--- src/rtl/ladybird_csr_unit.sv ---
// Machine-mode CSR file: combinational read of i_addr, RW/RS/RC write committed on the clock.
// Optional 64-bit mcycle/cycle counter is built only when LADYBIRD_CSR_COUNTERS_EN is defined.

module ladybird_csr_reg #(
    parameter logic [11:0] ADDR  = 12'h000,
    parameter logic [31:0] MASK  = 32'hFFFF_FFFF,
    parameter logic [31:0] FIXED = 32'h0000_0000
) (
    input  logic        clk,
    input  logic        nrst,
    input  logic        wr_en,
    input  logic [1:0]  op,
    input  logic [11:0] addr,
    input  logic [31:0] data,
    output logic        hit,
    output logic [31:0] rdata
);
    logic [31:0] q;
    logic [31:0] nxt;

    assign hit   = (addr == ADDR);
    assign rdata = q | FIXED;

    // Set/clear operate on the architecturally visible value, then the mask drops read-zero bits.
    always_comb begin
        case (op)
            2'b10:   nxt = rdata | data;
            2'b11:   nxt = rdata & ~data;
            default: nxt = data;
        endcase
    end

    always_ff @(posedge clk or negedge nrst) begin
        if (!nrst)
            q <= '0;
        else if (wr_en && hit)
            q <= nxt & MASK;
    end
endmodule

module ladybird_csr_unit #(
    parameter logic [31:0] HART_ID = 32'd0
) (
    input  logic        clk,
    input  logic        nrst,
    input  logic [2:0]  i_op,
    input  logic        i_valid,
    input  logic [11:0] i_addr,
    input  logic [31:0] i_data,
    output logic [31:0] o_data
);
    typedef struct packed {
        logic        valid;
        logic [1:0]  op;
        logic [11:0] addr;
        logic [31:0] data;
    } csr_req_t;

    localparam int NUM_REGS = 8;

    // Order: mstatus, mie, mtvec, mscratch, mepc, mcause, mtval, mip (index 0 rightmost).
    localparam logic [NUM_REGS-1:0][11:0] REG_ADDR = {
        12'h344, 12'h343, 12'h342, 12'h341, 12'h340, 12'h305, 12'h304, 12'h300
    };
    localparam logic [NUM_REGS-1:0][31:0] REG_MASK = {
        32'h0000_0888, 32'hFFFF_FFFF, 32'hFFFF_FFFF, 32'hFFFF_FFFC,
        32'hFFFF_FFFF, 32'hFFFF_FFFD, 32'h0000_0888, 32'h0000_0088
    };
    localparam logic [NUM_REGS-1:0][31:0] REG_FIXED = {
        32'h0, 32'h0, 32'h0, 32'h0, 32'h0, 32'h0, 32'h0, 32'h0000_1800
    };

    csr_req_t req;
    logic     wr_en;
    logic     unused_op_hi;

    assign req          = '{valid: i_valid, op: i_op[1:0], addr: i_addr, data: i_data};
    assign unused_op_hi = i_op[2];

    // Set/clear with a zero operand is a pure read and must not write.
    assign wr_en = req.valid && (req.op != 2'b00) && !(req.op[1] && (req.data == '0));

    logic [NUM_REGS-1:0]       reg_hit;
    logic [NUM_REGS-1:0][31:0] reg_rdata;

    for (genvar g = 0; g < NUM_REGS; g++) begin : g_reg
        ladybird_csr_reg #(
            .ADDR  (REG_ADDR[g]),
            .MASK  (REG_MASK[g]),
            .FIXED (REG_FIXED[g])
        ) u_reg (
            .clk   (clk),
            .nrst  (nrst),
            .wr_en (wr_en),
            .op    (req.op),
            .addr  (req.addr),
            .data  (req.data),
            .hit   (reg_hit[g]),
            .rdata (reg_rdata[g])
        );
    end

`ifdef LADYBIRD_CSR_COUNTERS_EN
    logic [63:0] mcycle;
    logic [31:0] lo_nxt;
    logic [31:0] hi_nxt;
    logic        wr_lo;
    logic        wr_hi;

    assign wr_lo = wr_en && (req.addr == 12'hB00);
    assign wr_hi = wr_en && (req.addr == 12'hB80);

    always_comb begin
        case (req.op)
            2'b10: begin
                lo_nxt = mcycle[31:0]  | req.data;
                hi_nxt = mcycle[63:32] | req.data;
            end
            2'b11: begin
                lo_nxt = mcycle[31:0]  & ~req.data;
                hi_nxt = mcycle[63:32] & ~req.data;
            end
            default: begin
                lo_nxt = req.data;
                hi_nxt = req.data;
            end
        endcase
    end

    // A software write to either half replaces the tick for that cycle.
    always_ff @(posedge clk or negedge nrst) begin
        if (!nrst)
            mcycle <= '0;
        else if (wr_lo)
            mcycle[31:0] <= lo_nxt;
        else if (wr_hi)
            mcycle[63:32] <= hi_nxt;
        else
            mcycle <= mcycle + 64'd1;
    end
`endif

    always_comb begin
        o_data = '0;
        for (int i = 0; i < NUM_REGS; i++) begin
            if (reg_hit[i])
                o_data = reg_rdata[i];
        end
        case (req.addr)
            12'h301: o_data = 32'h4000_0100;
            12'hF14: o_data = HART_ID;
`ifdef LADYBIRD_CSR_COUNTERS_EN
            12'hB00, 12'hC00: o_data = mcycle[31:0];
            12'hB80, 12'hC80: o_data = mcycle[63:32];
`endif
            default: ;
        endcase
    end
endmodule

--- config.mk ---
export PLATFORM = ihp-sg13g2
export DESIGN_NAME = ladybird_csr_unit
export DESIGN_NICKNAME = d
export VERILOG_FILES = /design/src/rtl/ladybird_csr_unit.sv
export SDC_FILE = /design/constraint.sdc
export NUM_CORES = 1
export LEC_CHECK = 0
export CAP_MARGIN = 10
export CORE_UTILIZATION = 60
export CTS_CLUSTER_SIZE = 8
export DETAILED_ROUTE_END_ITERATION = 6
export DONT_BUFFER_PORTS = 1
export GPL_ROUTABILITY_DRIVEN = 0
export HOLD_SLACK_MARGIN = 0.1
export PLACE_DENSITY = 0.79
export SETUP_SLACK_MARGIN = 0.15
export SLEW_MARGIN = 20
export SYNTH_ARGS = -nofsm -noshare
export SYNTH_HDL_FRONTEND = slang
export SYNTH_HIERARCHICAL = 1
export SYNTH_SLANG_ARGS = --single-unit
--- constraint.sdc ---
create_clock -name clk -period 3.75 [get_ports clk]
set_input_delay 0.9375 -clock clk [delete_from_list [all_inputs] [get_ports clk]]
set_output_delay 0.9375 -clock clk [all_outputs]
set_load 0.05 [all_outputs]
After elaboration in Yosys (flattened, before gate mapping)
Cells that the tools add are included.

storage, ports and cells
  output and inout port bits = 32
  input port bits = 50
  register bits = 165

operators by class
  muxes and demuxes = 17
  equal/unequal tests = 12
  reduce and logical (&&, ||, !) cells = 14
  bitwise operators = 17

operator list
  kind                                                   number
  one-hot mux 32 bit (2 select lines)                    6
  2-to-1 mux 32 bit                                      7
  AND 32 bit                                             5
  bitwise OR 32 bit                                      5
  equality test 12 x 10 -> 1 bit, second input constant  9
  one-hot mux 12 bit (2 select lines)                    2
  logical NOT 32 bit                                     1
  inverter 32 bit                                        1
  AND 12 bit                                             2
  bitwise OR 12 bit                                      2
  one-hot mux 8 bit (2 select lines)                     1
  2-to-1 mux 13 bit                                      1
  equality test 12 bit, second input constant            1
  logical AND 1 bit                                      11
  AND 8 bit                                              1
  bitwise OR 8 bit                                       1
  equality test 2 bit, second input constant             2
  nonzero test 2 bit                                     1
  logical NOT 1 bit                                      1

Logic depth before layout (Yosys ltp)
  depth after elaboration = 10
  depth in mapped cells = 10
  depth with buffers taken out = 7

By module
Netlist, hierarchy kept.

modules (own cells, without submodules)
  module                                  seq. area each (µm²)  cells each  area an instance (µm²)  times used
  ladybird_csr_reg at g_reg[5].u_reg ...  1567.6                146         2946.6                  2
  ladybird_csr_unit                       0.0                   507         5171.0                  1
  ladybird_csr_reg at g_reg[3].u_reg      1567.6                146         2943.0                  1
  ladybird_csr_reg at g_reg[2].u_reg      1518.7                144         2874.0                  1
  ladybird_csr_reg at g_reg[4].u_reg      1469.7                140         2786.9                  1
  ladybird_csr_reg at g_reg[7].u_reg      147.0                 48          569.7                   1
  ladybird_csr_reg at g_reg[1].u_reg      147.0                 50          564.3                   1
  ladybird_csr_reg at g_reg[0].u_reg      98.0                  47          486.3                   1

Worst setup path before layout
OpenSTA, ideal clock, no wires.

  path kind = input-to-output
  start point = input port i_addr[4]
  end point = output port o_data[0]
  arrival time = 2357 ps
  slack = 455 ps
  cell stages on the path = 7
  path through = or4_1 > nor3_1 > buf_8 > buf_1 > a221oi_1 > or4_1 > a221oi_1

RTL lines
  what                                 RTL line  RTL
  start, declared                      48        input logic [11:0] i_addr,
  equality test 12 x 10 -> 1 bit       21        assign hit = (addr == ADDR);
  named net reg_hit[2]                 83        logic [NUM_REGS-1:0] reg_hit;
  2-to-1 mux 32 bit (6 in series)      146       if (reg_hit[i])
  one-hot mux 32 bit (2 select lines)  149       case (req.addr)
  end, declared                        50        output logic [31:0] o_data

The timed path passes the listed nets, and every way through them passes these cells.

Final worst setup path
  start point = input port i_addr[5]
  end point = output port o_data[15]

RTL lines
  what                                 RTL line
  equality test 12 x 10 -> 1 bit       21
  named net reg_hit[5]                 83
  2-to-1 mux 32 bit (3 in series)      146
  one-hot mux 32 bit (2 select lines)  149

The timed path passes the listed nets, and every way through them passes these cells.

==> flow_metrics.env <==
export IMPL_status="finished, violations left"
export IMPL_violations="max-fanout violations"
export IMPL_grt_max_degree=176
export IMPL_relSlewSlack_pct=77.0
export IMPL_path_cells="or4_1 -> nor3_1 -> buf_1 -> buf_1 -> a21oi_1 -> o21ai_1 -> a21oi_1 -> a221oi_1 -> buf_2"
export IMPL_synthesis_area_sq_mm=0.0213
export IMPL_tritoncts="built"
export IMPL_rsz0062_at_grt="false"
export IMPL_die_area_sq_mm=0.0499
export IMPL_ys_seq_area_share_pct=38.0
export IMPL_cp_arrival_ps=2510
export IMPL_maxCapViolations=0
export IMPL_cts_setup_buffers=0
export IMPL_drt_iter0_drc=721
export IMPL_setup_violations=0
export IMPL_reg2reg_to="g_reg[4].u_reg/rdata[29]"
export IMPL_drc=0
export IMPL_grtUsageTotal_pct=11.9
export IMPL_ant_nets=0
export IMPL_reg2regPathDepth=3
export IMPL_startpoint="i_addr[5]"
export IMPL_grt_antenna_before_repair=0
export IMPL_cts_sinks=165
export IMPL_die_y_microns=223
export IMPL_overflow=0
export IMPL_ir_drop_mv=4.61
export IMPL_fp_coreArea_sq_mm=0.0348
export IMPL_finalSetupTns_ps=0
export IMPL_wl_metal3_mm=20.6
export IMPL_cp_depth=9
export IMPL_cts_root_buffer="buf_8"
export IMPL_crit_path_end_kind="output pin"
export IMPL_topRoutingLayerUsed="Metal5"
export IMPL_power_density_mw_per_mm2=189
export IMPL_fanout_violations=1
export IMPL_fin_cells=1479
export IMPL_cp_data_required_time_ps=2810
export IMPL_viasPerCell=7.10
export IMPL_nWellTaps=0
export IMPL_synthCells=1374
export IMPL_grt_pass1_vias=10173
export IMPL_grt_pass1_wl_mm=71.1
export IMPL_skew_ps=0
export IMPL_synth_cell_types=33
export IMPL_crit_path_max_incr_delay_ps=280
export IMPL_die_w_microns=223
export IMPL_ff2ff_setup_slack_ps=3090
export IMPL_diodes=0
export IMPL_cts_resized=0
export IMPL_cp_start_kind="input port"
export IMPL_reg2reg_from="g_reg[4].u_reg/rdata[29]"
export IMPL_wire_per_inst_microns=30.8
export IMPL_fin_crit_ps=3450
export IMPL_critPathMaxFanout=9
export IMPL_finalWirelength_mm=45.6
export IMPL_placed_cells=1425
export IMPL_clk_path_buf_depth=3
export IMPL_first_pass_iters=5
export IMPL_cts_inserted_buffers=49
export IMPL_finalHoldViolCount=0
export IMPL_cts_hold_fix_buffers=0
export IMPL_clock_latency_ps=370
export IMPL_yosys_register_bits=165
export IMPL_hold_path_class="flop to flop"
export IMPL_synth_warnings=11
export IMPL_p_leak_uw=0.878
export IMPL_setup_ws_ps=298
export IMPL_max_freq_mhz=290
export IMPL_io_pins=82
export IMPL_synth_area_per_cell_sq_um=15.5
export IMPL_core_rowCount=49
export IMPL_htree_levels=5
export IMPL_crit_type="input port to output pin"
export IMPL_layout_nets=1526
export IMPL_worstMarginPinSlew_ps=577
export IMPL_finalCritPeriodShare_pct=92.1
export IMPL_wl_metal4_mm=2.30
export IMPL_slew_violations=0
export IMPL_drive_gt1_share_pct=8.11
export IMPL_port_buffers=0
export IMPL_detailedPlace_worstSlack_ps=248
export IMPL_setup_worst_path_end="o_data[15]"
export IMPL_vias=10495
export IMPL_dpl_hpwl_mm=31.9
export IMPL_cpMaxStageDelayCell="nor3_1"
export IMPL_wl_metal2_mm=22.6
export IMPL_path_delay_family="buffers and inverters"
export IMPL_clk_pin_slew_ps=20
export IMPL_start_util_pct=61.2
export IMPL_area_growth_pct=8.46
export IMPL_critPathBufInv=3
logic make-up (layout without fill, tap and decap cells):
| group | count (synthesis) | in the layout | share of synthesized area, % |
|---|---|---|---|
| DFF | 165 | 165 | 38.0 |
| buffers and inverters | 212 | 232 | 9.47 |
| muxes | 165 | 165 | 14.1 |
| AOI/OAI and AO/OA | 501 | 501 | 23.1 |
| other | 6 | 91 | 0.205 |
| and+or+nand+nor | 325 | 325 | 15.2 |
Yosys cell counts:
master | instances | area, sq um
or4_1 | 39 | 566
nor2b_1 | 65 | 590
or2_2 | 1 | 10.9
mux2_2 | 5 | 99.8
buf_8 | 25 | 590
nor3_1 | 6 | 54.4
nor2_1 | 4 | 29.0
dfrbpq_1 | 165 | 8080
a221oi_1 | 62 | 900
nand2_1 | 64 | 464
buf_2 | 14 | 127
nand2_2 | 3 | 32.7
inv_1 | 8 | 43.5
mux2_1 | 160 | 2900
nor2b_2 | 1 | 12.7
and4_1 | 3 | 43.5
nand4_1 | 9 | 98.0
buf_4 | 8 | 116
nor4_1 | 11 | 120
a21oi_1 | 395 | 3580
tielo | 5 | 36.3
nand2b_1 | 93 | 844
tiehi | 1 | 7.26
a21o_1 | 6 | 76.2
nor4_2 | 9 | 196
o21ai_1 | 37 | 336
buf_1 | 157 | 1140
and4_2 | 1 | 16.3
and3_1 | 1 | 12.7
and2_1 | 10 | 90.7
nor3_2 | 1 | 16.3
a21oi_2 | 1 | 14.5
or2_1 | 4 | 36.3
sequential cells by signal (all words and copies together), names as in the netlist:
name,count
g.u_reg/q,2
g.u_reg/rdata,163
report_power, final:
group / internal (uW) / switching (uW) / total, uW
combinational: 37.6 / 67.9 / 106
sequential: 2390 / 2.81 / 2390
clock: 1270 / 599 / 1870
total: 3700 / 670 / 4370
worst min-delay path by stage:
| stage | start | depth (start not counted) | slack, ps | endpoint |
|---|---|---|---|---|
| after floorplan | g_reg[5].u_reg/rdata[0] | 1 | 310 | g_reg[5].u_reg/rdata[0] |
| after CTS | g_reg[6].u_reg/rdata[10] | 1 | 330 | g_reg[6].u_reg/rdata[10] |
| after global placement | g_reg[5].u_reg/rdata[12] | 1 | 320 | g_reg[5].u_reg/rdata[12] |
| final | g_reg[6].u_reg/rdata[6] | 1 | 330 | g_reg[6].u_reg/rdata[6] |
| after global routing | g_reg[5].u_reg/rdata[11] | 1 | 340 | g_reg[5].u_reg/rdata[11] |
| after detailed placement | g_reg[5].u_reg/rdata[25] | 1 | 320 | g_reg[5].u_reg/rdata[25] |
layer usage:
layer / vias up / global-route usage [%]
Metal1: 5158 / -
Metal2: 4900 / 29.2
Metal3: 427 / 19.4
Metal4: 10 / 0.0783
Metal5: - / 0
layout make-up:
class | instances | area [sq um]
repair buffers | 170 | 1630
clock buffers | 49 | 1500
fillers | 1657 | 11700
clock inverters | 5 | 27.2
inverters | 8 | 43.5
flip-flops and latches | 165 | 8080
multi-input cells | 991 | 11100
tie cells | 91 | 660
through the flow:
step	cell area, sq um	hold slack [ps]	total power [uW]	utilization, %
floorplan	21900	308	2520	-
global placement	21600	317	2500	62.0
detailed placement	21600	321	2510	62.0
CTS	23100	328	4360	66.4
global route	23100	337	4470	66.4
finish	23100	325	4370	66.4
cells in the final DEF, fill, tap and decap left out, types with 4 or more instances in the layout:
master	instances
a21o_1	6
a21oi_1	395
a221oi_1	62
and2_1	10
buf_1	121
buf_16	16
buf_2	25
buf_4	5
buf_8	52
dfrbpq_1	165
inv_1	13
mux2_1	160
mux2_2	5
nand2_1	64
nand2b_1	93
nand4_1	9
nor2_1	4
nor2b_1	65
nor3_1	6
nor4_1	11
nor4_2	9
o21ai_1	37
or2_1	4
or4_1	39
tielo	89
(Power assumes the default switching activity.)
